`src/rtl/nes_controller_emulator_if.sv`:
```
// nes_controller_emulator_if: pad-side bus between the console/harness (master) and the pad emulator (slave)
interface nes_controller_emulator_if #(
    parameter int NUM_BITS = 8
);
    logic [NUM_BITS-1:0] buttons;
    logic [NUM_BITS-1:0] turbo_mask;
    logic                nes_latch;
    logic                nes_clk;
    logic                nes_data;
    logic                busy;
    logic                frame_done;

    modport master (
        output buttons, turbo_mask, nes_latch, nes_clk,
        input  nes_data, busy, frame_done
    );

    modport slave (
        input  buttons, turbo_mask, nes_latch, nes_clk,
        output nes_data, busy, frame_done
    );
endinterface

```
`src/rtl/nes_controller_emulator.sv`:
```
// nes_controller_emulator: responder end of the NES/SNES serial pad protocol
// Optional auto-fire on turbo_mask buttons when TURBO_EN is defined.
module nes_controller_emulator #(
    parameter int NUM_BITS    = 8,
    parameter int SYNC_STAGES = 2
) (
    input logic                     clk,
    input logic                     reset,
    nes_controller_emulator_if.slave bus
);
    localparam int CW = $clog2(NUM_BITS) + 1;

    typedef enum logic [1:0] {IDLE, LOAD, SHIFT, DONE} state_t;

    state_t                 state, state_n;
    logic [NUM_BITS-1:0]    sr, sr_n, eff;
    logic [CW-1:0]          cnt, cnt_n;
    logic [SYNC_STAGES-1:0] latch_sync, clk_sync;
    logic                   latch_d, clk_d;
    logic                   latch_s, clk_s, clk_rise, latch_fall;
    logic                   frame_done_n, nes_data_n;

    assign latch_s    = latch_sync[SYNC_STAGES-1];
    assign clk_s      = clk_sync[SYNC_STAGES-1];
    assign clk_rise   = clk_s & ~clk_d;
    assign latch_fall = ~latch_s & latch_d;
    assign bus.busy   = (state == LOAD) || (state == SHIFT);

`ifdef TURBO_EN
    logic [1:0] fc;

    // Masked buttons read pressed only while fc[1] is set: 2 frames off, 2 on.
    always_ff @(posedge clk or posedge reset) begin
        if (reset) fc <= '0;
        else if (bus.frame_done) fc <= fc + 2'd1;
    end

    assign eff = bus.buttons & ~(bus.turbo_mask & {NUM_BITS{~fc[1]}});
`else
    logic unused;
    assign unused = ^bus.turbo_mask;
    assign eff    = bus.buttons;
`endif

    // Latch level has priority over everything, so a coincident nes_clk edge never shifts.
    always_comb begin
        state_n      = state;
        sr_n         = sr;
        cnt_n        = cnt;
        frame_done_n = 1'b0;
        if (latch_s) begin
            state_n = LOAD;
            sr_n    = eff;
            cnt_n   = '0;
        end else if (state == LOAD && latch_fall) begin
            state_n = SHIFT;
        end else if (state == SHIFT && clk_rise) begin
            sr_n  = {1'b0, sr[NUM_BITS-1:1]};
            cnt_n = cnt + 1'b1;
            if (cnt_n == CW'(NUM_BITS)) begin
                state_n      = DONE;
                frame_done_n = 1'b1;
            end
        end
        nes_data_n = (state == LOAD || state == SHIFT) ? ~sr[0] : 1'b1;
    end

    always_ff @(posedge clk or posedge reset) begin
        if (reset) begin
            latch_sync     <= '0;
            clk_sync       <= '0;
            latch_d        <= 1'b0;
            clk_d          <= 1'b0;
            state          <= IDLE;
            sr             <= '0;
            cnt            <= '0;
            bus.nes_data   <= 1'b1;
            bus.frame_done <= 1'b0;
        end else begin
            latch_sync     <= {latch_sync[SYNC_STAGES-2:0], bus.nes_latch};
            clk_sync       <= {clk_sync[SYNC_STAGES-2:0], bus.nes_clk};
            latch_d        <= latch_s;
            clk_d          <= clk_s;
            state          <= state_n;
            sr             <= sr_n;
            cnt            <= cnt_n;
            bus.nes_data   <= nes_data_n;
            bus.frame_done <= frame_done_n;
        end
    end
endmodule

```
`src/flat_wrapper.sv`:
```
// flat-port wrapper written by rule: the top's interface ports become plain ports
module nes_controller_emulator_flat 
#(
    parameter int NUM_BITS    = 8,
    parameter int SYNC_STAGES = 2
)
  (clk, reset, bus_buttons, bus_turbo_mask, bus_nes_latch, bus_nes_clk, bus_nes_data, bus_busy, bus_frame_done);
  nes_controller_emulator_if #(.NUM_BITS(NUM_BITS)) bus_i ();
  input logic clk;
  input logic reset;
  input wire logic [$bits(bus_i.buttons)-1:0] bus_buttons;
  input wire logic [$bits(bus_i.turbo_mask)-1:0] bus_turbo_mask;
  input wire logic [$bits(bus_i.nes_latch)-1:0] bus_nes_latch;
  input wire logic [$bits(bus_i.nes_clk)-1:0] bus_nes_clk;
  output wire logic [$bits(bus_i.nes_data)-1:0] bus_nes_data;
  output wire logic [$bits(bus_i.busy)-1:0] bus_busy;
  output wire logic [$bits(bus_i.frame_done)-1:0] bus_frame_done;
  assign bus_i.buttons = bus_buttons;
  assign bus_i.turbo_mask = bus_turbo_mask;
  assign bus_i.nes_latch = bus_nes_latch;
  assign bus_i.nes_clk = bus_nes_clk;
  assign bus_nes_data = bus_i.nes_data;
  assign bus_busy = bus_i.busy;
  assign bus_frame_done = bus_i.frame_done;
  nes_controller_emulator #(.NUM_BITS(NUM_BITS), .SYNC_STAGES(SYNC_STAGES)) u_core (.clk(clk), .reset(reset), .bus(bus_i));
endmodule
```
`config.mk`:
```
export PLATFORM = ihp-sg13g2
export DESIGN_NAME = nes_controller_emulator_flat
export DESIGN_NICKNAME = d
export VERILOG_FILES = /design/src/rtl/nes_controller_emulator_if.sv /design/src/rtl/nes_controller_emulator.sv /design/src/flat_wrapper.sv
export SDC_FILE = /design/constraint.sdc
export NUM_CORES = 1
export LEC_CHECK = 0
export BUFFER_PORTS_ARGS = -buffer_cell sg13g2_buf_2
export CELL_PAD_IN_SITES_DETAIL_PLACEMENT = 0
export CELL_PAD_IN_SITES_GLOBAL_PLACEMENT = 1
export CORE_MARGIN = 25
export CORE_UTILIZATION = 31
export DETAILED_ROUTE_END_ITERATION = 12
export GPL_TIMING_DRIVEN = 0
export PLACE_DENSITY_LB_ADDON = 0.1
export SETUP_SLACK_MARGIN = 0.02
export SLEW_MARGIN = 5
export SYNTH_ARGS = -nofsm -noshare
export SYNTH_HDL_FRONTEND = slang
export SYNTH_SLANG_ARGS = --single-unit
```
`constraint.sdc`:
```
create_clock -name clk -period 1 [get_ports clk]
set_input_delay 0.2 -clock clk [delete_from_list [all_inputs] [get_ports clk]]
set_output_delay 0.2 -clock clk [all_outputs]
set_load 0.02 [all_outputs]
```
==> run metrics, run 1 <==
number of setup violations in the final report=0; Final Routed Wirelength=3.19 mm; power per cell area=849 mW/mm^2; wire length of the first global-routing pass=just over 5 mm; Root Driver=buf_4; count of mapped cells out of synthesis=about 100; synthesized netlist net count=118; placement row count=19; first-iteration detailed-routing DRC count=31; initial antenna violation count=0; overflow left after global routing=0; slew at the pin closest to its max-slew limit=roughly 240 ps; final count of hold timing violations=0; total standard cell area after synthesis=around 0.0018 mm^2; commonest cells after routing, fill and taps aside=23 x buf_2, 21 x dfrbpq_1, 15 x nand3_1; hold slack final=95.8 ps; setup repair after global routing missed its margin=true; slowest CP cell=dfrbpq_1; number of nets in the finished design=150; Slew Viols, Final=0; number of max-capacitance violations reported=0; startpoint types=flop; Clk network pwr share=21.7%; share of total power consumed by net switching=15.9%; number of vias per cell=~5.6; fraction of the cycle the final worst path needs=between 80% and 90%; area grow syn2layout=17.0%; Post-DP Area=about 0.002 mm^2; total track usage=under 10%; clock-pin transition on the worst setup and hold timing paths=about 40 ps; Sw Pwr=0.000282 W; worst max-slew margin expressed relative to the limit=approximately nine tenths; average routed wire per standard cell=between 20 and 25 um; largest fanout on the critical path=5; maximum number of pins on one net before global-route repair=9; detailed placer's ending HPWL=approximately 2.4 mm; pins over their fanout limit=0; share of cells above drive strength 1=around a quarter; top post-synthesis cells by area=dfrbpq_1 60%, nand3_1 7.6%, o21ai_1 5.6%; Critical Path End Type=output port; sequential fraction of the synthesis area=approximately three fifths; required time of the worst setup path=800 ps; number of antenna diodes=0; count of vias placed by the detailed router=between 700 and 800; outcome=completed; die width=126 um; count of input and output buffers=14; Seq pwr share=between 70% and 80%; Num Clock Sinks=22; critical path, cell by cell=xor2_1 > buf_2; level count of the clock H-tree=2; worst min-delay path class=primary input to flop; Synth Register Bits=22; number of detailed-routing iterations run before antenna repair=3; Post-Route Skew=3.54 ps; placeable core region=~0.0054 mm^2; Max stage delay on crit path=~240 ps; TritonCTS clock tree=done; area of the die=0.0158 mm^2; CTS max path bufs=2; most common cell after layout, fill and taps aside=buf_2; Layout Cell Area excl Fill=0.00208 mm^2; Antenna Nets Post-Route=0; total I/O pin count=23; Logic pwr share=under 10%; total negative slack=0 ps; cell accounting for the most synthesized area=dfrbpq_1; total leakage power=roughly 210 nW; number of global-route vias before repair=approximately 820; type of the worst setup path=flop to output port; critical path arrival=around 700 ps; Yosys warning total=1; vertical extent of the die=~130 um; effective utilization at floorplan=32.9%; GPL Wtd Cong=~0.47; Synth top area share=between 60 and 70%; Max Clk Rate=around 1100 MHz; worst setup margin=101 ps; Tmin final=899 ps; tap cell count=0; cell-internal power=roughly 0.0015 W; Avg Synthesized Cell Area=18.2 um^2; TritonCTS Buffers=5; maximum resistive drop on vdd=0.00786 V; worst-skew pair later-pin latency=190 ps; drt drc=0; pre-CTS setup slack=-28.9 ps; share of the core filled with cells=around two fifths; Netlist cell types=19
[critical path, delay by kind of cell, from the launching register on]
kind	cells	cell delay [ps]
XOR/XNOR	1	150
buffers and inverters	1	120
flip-flops	1	240
[Yosys cell counts, drive strengths merged]
master / number
nand2: 8
xor2: 1
nor3: 1
and2: 2
inv: 3
mux2: 3
buf: 7
o21ai: 11
nor2b: 12
nor2: 4
nand2b: 3
nand3b: 1
dfrbpq: 22
nand4: 2
a21oi: 3
nand3: 15
[metal layers]
metal / global-route usage, % / wire [um] / vias to the layer above / part of all wire [%]
Metal5: 0 / 0 / - / 0
Metal4: 0 / 26 / 0 / 0.82
Metal2: 7.21 / 1700 / 319 / 53
Metal3: 5.07 / 1460 / 4 / 46
Metal1: - / - / 410 / -
[metrics by stage]
stage                     std cells  power [W]
final                           130    0.00177
after global routing            130    0.00184
after CTS                       129    0.00178
after detailed placement        122    0.00140
after global placement          112    0.00138
after floorplan                  98    0.00134
[power by group through the flow]
stage / Combinational (W) / Clock (W) / Sequential [W]
after detailed placement: 0.000137 / 0 / 0.00126
after CTS: 0.000139 / 0.000398 / 0.00125
after global routing: 0.000157 / 0.000435 / 0.00125
final: 0.000139 / 0.000384 / 0.00125
after global placement: 0.000126 / 0 / 0.00126
after floorplan: 0.0000854 / 0 / 0.00125
[layout make-up]
type	count	area (um^2)
Inverter	3	16.3
Clock buffer	5	72.6
Fill cell	358	3330
Multi-Input combinational cell	66	624
Clock inverter	2	10.9
Buffer	7	63.5
Sequential cell	22	1080
Timing Repair Buffer	25	218
[what timing repair did]
item,CTS,global route
endpoints found under the setup margin,10,12
pin swaps,0,1
gates resized for setup,3,4
setup buffers,0,1
hold buffers,0,0
[worst paths after layout]
path | slack, ps | start | end | cells past startpoint
max | 100 | u_core.state[0]$_DFFE_PP0P_ | bus_busy | 2
min | 100 | bus_nes_clk | u_core.clk_sync[0]$_DFF_PP0_ | 1
max reg2reg | 110 | u_core.latch_sync[1]$_DFF_PP0_ | u_core.sr[0]$_DFFE_PP0P_ | 7
min reg2reg | 200 | u_core.latch_sync[0]$_DFF_PP0_ | u_core.latch_sync[1]$_DFF_PP0_ | 0
max in group asynchronous | 240 | reset | u_core.latch_d$_DFF_PP0_ | 4
min in group asynchronous | 450 | reset | u_core.state[1]$_DFFE_PP0P_ | 3
[sequential cells by signal, indices dropped and copies added (netlist names)]
register               cells
u_core.sr                  8
u_core.cnt                 4
u_core.clk_sync            2
u_core.latch_sync          2
u_core.state               2
u_core.bus.frame_done      1
u_core.bus.nes_data        1
u_core.clk_d               1
u_core.latch_d             1
[cell families after synthesis]
group | after synthesis | synth area share, %
xor+xnor | 1 | 0.815
mux | 3 | 3.05
flops | 22 | 60.5
compound gates | 14 | 7.13
simple gates | 48 | 24.0
buf+inv | 10 | 4.48
(Power assumes the default switching activity.)
==> inputs of run 2 (changes only) <==
- ABC_AREA: unset -> 1
==> run 2 against run 1 <==
Compared with the run above:
- sequential power hardly changed
- highest routed layer is now Metal3
- clock power hardly changed
- power is 1.3% lower
- final cell count is 7.7% lower
- largest cell class unchanged
- die area is 4.2% lower
- via count is 12% lower
- largest power group unchanged
- synthesized area is 6.9% lower
- critical endpoint is now u_core.cnt[0]$_DFFE_PP0P_
- global-route usage is 0.25 points lower
- routed wire length is 12% lower
==> run metrics, run 2 <==
slowest CP cell=dfrbpq_1; Netlist cell types=17; area of the die=roughly 0.015 mm^2; fraction of the cycle the final worst path needs=a little under 90%; Num Clock Sinks=22; post-CTS setup buffers=0; worst-skew pair later-pin latency=190 ps; total track usage=roughly 2.8%; critical path arrival=around 950 ps; post-CTS sizing=2; number of standard cells in the final layout excluding fillers=120; most repeated cell in the gate-level netlist after synthesis=dfrbpq_1; Synth Register Bits=22; register with the most flip-flops=u_core.sr; maximum resistive drop on vdd=~0.012 V; initial antenna violation count=0; worst max-slew margin expressed relative to the limit=between 90% and 100%; wire length of the first global-routing pass=between 4 and 5 mm; cell accounting for the most synthesized area=dfrbpq_1; count of mapped cells out of synthesis=92; number of max-capacitance violations reported=0; top cells by instance count after synthesis=22 x dfrbpq_1, 14 x inv_1, 12 x nand2_1; average routed wire per standard cell=about 23 um; level count of the clock H-tree=2; kind of cell adding the most delay to the critical path=buffers and inverters; setup repair after global routing missed its margin=false; Yosys warning total=1; Root Driver=buf_4; Metal3 wire length=around 1.3 mm; synthesized netlist net count=about 110; count of input and output buffers=14; tap cell count=0; TritonCTS Buffers=5; drt drc=0; number of nets in the finished design=140; mux cell area share after synthesis=0%; total leakage power=between 150 and 200 nW; first-iteration detailed-routing DRC count=16; number of vias per cell=~5.4; Post-Route Skew=3.02 ps; hold slack final=~96 ps; combinational family with the most area after synthesis=simple AND/OR/NAND/NOR gates; number of setup violations in the final report=0; cts hold-fix bufs=0; Post-DP Area=approximately 0.0018 mm^2; detailed-routed wire length on Metal4=0 um; number of antenna diodes=0; flip-flop count of the largest register after layout=8; maximum number of pins on one net before global-route repair=9; die width=about 120 um; fraction of the mapped netlist area in compound gates=roughly a tenth; Synth top area share=between 60% and 70%; worst min-delay path class=primary input to flop; Layout Cell Area excl Fill=0.00193 mm^2; Final Routed Wirelength=2.81 mm; placement row count=18; most common cell after layout, fill and taps aside=dfrbpq_1; Avg Synthesized Cell Area=around 18 um^2; commonest cells after routing, fill and taps aside=22 x dfrbpq_1, 18 x buf_2, 16 x inv_1; Max Clk Rate=1120 MHz; CTS max path bufs=2; XOR/XNOR Fraction of Synth Area=0.875%; placeable core region=approximately 0.0049 mm^2; number of global-route vias before repair=732; pins over their fanout limit=0; Slew Viols, Final=0; total standard cell area after synthesis=around 0.0017 mm^2; type of the worst setup path=flop to flop; critical path, cell by cell=inv_4 > nand2_2 > nor2_2 > buf_8 > buf_2 > nand3_1 > o21ai_1; startpoint types=flop; Placed Instances=about 110; largest registers=u_core.sr: 8 flops, u_core.cnt: 4 flops; outcome=completed; final count of hold timing violations=0; Max stage delay on crit path=between 200 and 250 ps; number of detailed-routing iterations run before antenna repair=2; routed length on Metal2=about 1.5 mm; clock-pin transition on the worst setup and hold timing paths=roughly 40 ps; count of vias placed by the detailed router=roughly 650; area grow syn2layout=16.4%; power per cell area=roughly 900 mW/mm^2; overflow left after global routing=0; sequential fraction of the synthesis area=approximately 65%; detailed placer's ending HPWL=2.07 mm; TritonCTS clock tree=done; area share of and/or/nand/nor cells after synthesis=~15%; buffers plus inverters on the worst setup path=3; GPL Wtd Cong=0.462; effective utilization at floorplan=between 30% and 40%; most instantiated flip-flop cell in the synthesis netlist=dfrbpq_1; share of the core filled with cells=39.1%; Tmin final=approximately 890 ps; largest fanout on the critical path=8; slew at the pin closest to its max-slew limit=between 200 and 250 ps; Critical Path End Type=flop; top post-synthesis cells by area=dfrbpq_1 65%, nand2_1 5.3%, inv_1 4.6%; Antenna Nets Post-Route=0; vertical extent of the die=123 um; required time of the worst setup path=roughly 1100 ps; share of cells above drive strength 1=around a quarter; total I/O pin count=23
run 2: worst register-to-register path: stages, from the launching register on:
cell      delay (ps)
dfrbpq_1         220
inv_4             40
nand2_2           40
nor2_2           120
buf_8            110
buf_2            110
nand3_1           80
o21ai_1           50
run 2: area by class of cell:
class / count / area (um^2)
timing repair buffer: 21 / 189
sequential: 22 / 1080
fill: 332 / 3000
clock inverter: 2 / 10.9
multi-input combinational: 51 / 445
inverter: 16 / 94.3
buffer: 3 / 41.7
clock buffer: 5 / 72.6
run 2: final timing paths:
check | start | endpoint | slack, ps | cells after the start
max | u_core.state[0]$_DFFE_PP0P_ | u_core.cnt[0]$_DFFE_PP0P_ | 110 | 7
min | bus_nes_clk | u_core.clk_sync[0]$_DFF_PP0_ | 100 | 1
max reg2reg | u_core.state[0]$_DFFE_PP0P_ | u_core.cnt[0]$_DFFE_PP0P_ | 110 | 7
min reg2reg | u_core.latch_sync[0]$_DFF_PP0_ | u_core.latch_sync[1]$_DFF_PP0_ | 200 | 0
max in group asynchronous | reset | u_core.sr[5]$_DFFE_PP0P_ | 340 | 4
min in group asynchronous | reset | u_core.cnt[3]$_DFFE_PP0P_ | 340 | 3
run 2: cell families after synthesis:
group | after synthesis
XOR/XNOR | 1
AND/OR/NAND/NOR | 32
buffers and inverters | 19
AO/OA/AOI/OAI | 18
flip-flops | 22
run 2: routing by layer:
| layer | share of wire [%] | vias to the layer above | global-route usage, % |
|---|---|---|---|
| Metal3 | 47 | 0 | 4.58 |
| Metal1 | - | 368 | - |
| Metal5 | 0 | - | 0 |
| Metal4 | 0 | 0 | 0 |
| Metal2 | 53 | 278 | 6.68 |
run 2: through the flow:
step | power, W | setup slack, ps | TNS, ps
2_1_floorplan | 0.00133 | 224 | 0
3_3_place_gp | 0.00137 | -21.7 | -416
3_5_place_dp | 0.00138 | -51.6 | -211
4_1_cts | 0.00177 | 24.8 | 0
5_1_grt | 0.00182 | 21.8 | 0
6_report | 0.00175 | 109 | 0
run 2: power breakdown:
group | internal [W] | switching, W
Combinational | 0.0000499 | 0.0000694
Sequential | 0.00123 | 0.0000138
Clock | 0.000190 | 0.000191
==> inputs of run 3 (changes only) <==
- CORE_UTILIZATION: 31 -> 30
==> run 3 against run 2 <==
Compared with the run above:
- first-iteration DRC count grew 63%
- sequential cell count did not move
- clock skew about the same
- non-clock buffer count unchanged
- worst setup slack got worse by 5.4 ps
- die area grew 2.0%
- critical path type unchanged
- largest cell class unchanged
==> run metrics, run 3 (same netlist as run 2, synthesis figures left out) <==
outcome=completed; worst min-delay path class=primary input to flop; wire length of the first global-routing pass=between 4 and 5 mm; flip-flop count of the largest register after layout=8; largest fanout on the critical path=8; Critical Path End Type=flop; CTS max path bufs=2; share of cells above drive strength 1=about 25%; Post-Route Skew=about 2.6 ps; required time of the worst setup path=1080 ps; setup repair after global routing missed its margin=false; Placed Instances=113; TritonCTS Buffers=5; number of vias per cell=around 5.3; Antenna Nets Post-Route=0; largest registers=u_core.sr: 8 flops, u_core.cnt: 4 flops; most common cell after layout, fill and taps aside=dfrbpq_1; total leakage power=around 220 nW; first-iteration detailed-routing DRC count=26; # fillers=roughly 350; maximum number of pins on one net before global-route repair=9; tap cell count=0; effective utilization at floorplan=31.4%; Num Clock Sinks=22; final count of hold timing violations=0; number of antenna diodes=0; initial antenna violation count=0; GPL Wtd Cong=0.477; area grow syn2layout=16.4%; area of the die=roughly 0.015 mm^2; average routed wire per standard cell=22.7 um; placement row count=19; number of detailed-routing iterations run before antenna repair=4; area taken by multi-input logic gates=445 um^2; critical path arrival=970 ps; worst-skew pair later-pin latency=approximately 190 ps; overflow left after global routing=0; Final Routed Wirelength=approximately 2.7 mm; vertical extent of the die=between 100 and 150 um; Tmin final=around 900 ps; count of vias placed by the detailed router=641; count of input and output buffers=14; number of setup violations in the final report=0; detailed placer's ending HPWL=2.06 mm; TritonCTS clock tree=done; number of global-route vias before repair=just under 700; cts hold-fix bufs=0; register with the most flip-flops=u_core.sr; Root Driver=buf_4; worst max-slew margin expressed relative to the limit=90.4%; number of nets in the finished design=140; overall power of the completed layout=~0.0017 W; post-CTS sizing=3; placeable core region=about 0.0053 mm^2; register cell area after layout=roughly 0.0011 mm^2; Slew Viols, Final=0; commonest cells after routing, fill and taps aside=22 x dfrbpq_1, 18 x buf_2, 16 x inv_1; power per cell area=just over 900 mW/mm^2; total negative slack=0 ps; drt drc=0; post-CTS setup buffers=0; die width=between 100 and 150 um; fraction of the cycle the final worst path needs=approximately 90%; maximum resistive drop on vdd=0.00636 V; slew at the pin closest to its max-slew limit=241 ps; total track usage=about 2.7%; number of max-capacitance violations reported=0; Max Clk Rate=about 1100 MHz; total I/O pin count=23; startpoint types=flop; number of standard cells in the final layout excluding fillers=120; pins over their fanout limit=0; clock-pin transition on the worst setup and hold timing paths=about 40 ps; level count of the clock H-tree=2; type of the worst setup path=flop to flop
## run 3: cell counts in the layout (fill, tap and decap cells not counted)
Identical to the previous run, type by type.
## run 3: worst paths after layout
| check | start | end | slack (ps) | depth (start not counted) |
|---|---|---|---|---|
| worst max-delay path | u_core.state[0]$_DFFE_PP0P_ | u_core.sr[0]$_DFFE_PP0P_ | 100 | 7 |
| max in group asynchronous | reset | u_core.bus.frame_done$_DFF_PP0_ | 360 | 4 |
| min in group asynchronous | reset | u_core.cnt[3]$_DFFE_PP0P_ | 330 | 3 |
| worst min register to register | u_core.latch_sync[0]$_DFF_PP0_ | u_core.latch_sync[1]$_DFF_PP0_ | 200 | 0 |
| worst min-delay path | bus_nes_latch | u_core.latch_sync[0]$_DFF_PP0_ | 90 | 1 |
| worst max register to register | u_core.state[0]$_DFFE_PP0P_ | u_core.sr[0]$_DFFE_PP0P_ | 100 | 7 |
## run 3: final cells by class
| cell class | instances | share of cell area, % |
|---|---|---|
| clock buffer | 5 | 3.76 |
| sequential | 22 | 55.8 |
| buffer | 3 | 2.16 |
| multi-input combinational | 51 | 23.0 |
| inverter | 16 | 4.89 |
| clock inverter | 2 | 0.564 |
| timing repair buffer | 21 | 9.77 |
## run 3: where the power goes
part	switching (W)	internal (W)
combinational	0.0000685	0.0000499
sequential	0.0000132	0.00123
clock	0.000195	0.000190
total	0.000277	0.00147
## run 3: per-stage QoR
step           util, %  cell area (um^2)  worst slack, ps  hold WS (ps)
2_1_floorplan        -              1660              224           184
3_3_place_gp      33.8              1790            -20.6           184
3_5_place_dp      34.8              1840            -49.4           184
4_1_cts           36.5              1930             76.7          85.8
5_1_grt           36.6              1930             20.0          75.0
6_report          36.6              1930              104          91.1
## run 3: critical path, stage by stage, from the launching register on
cell and delay [ps]:
dfrbpq_1 220, inv_4 40, nand2_2 40, nor2_2 120, buf_8 100, buf_2 120
nand3_1 90, nand3_1 50
## run 3: metal layers
| metal | share of wire, % | track usage, % | wire length, um |
|---|---|---|---|
| Metal3 | 48 | 4.53 | 1300 |
| Metal2 | 52 | 6.50 | 1420 |
| Metal4 | 0.073 | 0 | 2 |
| Metal5 | 0 | 0 | 0 |
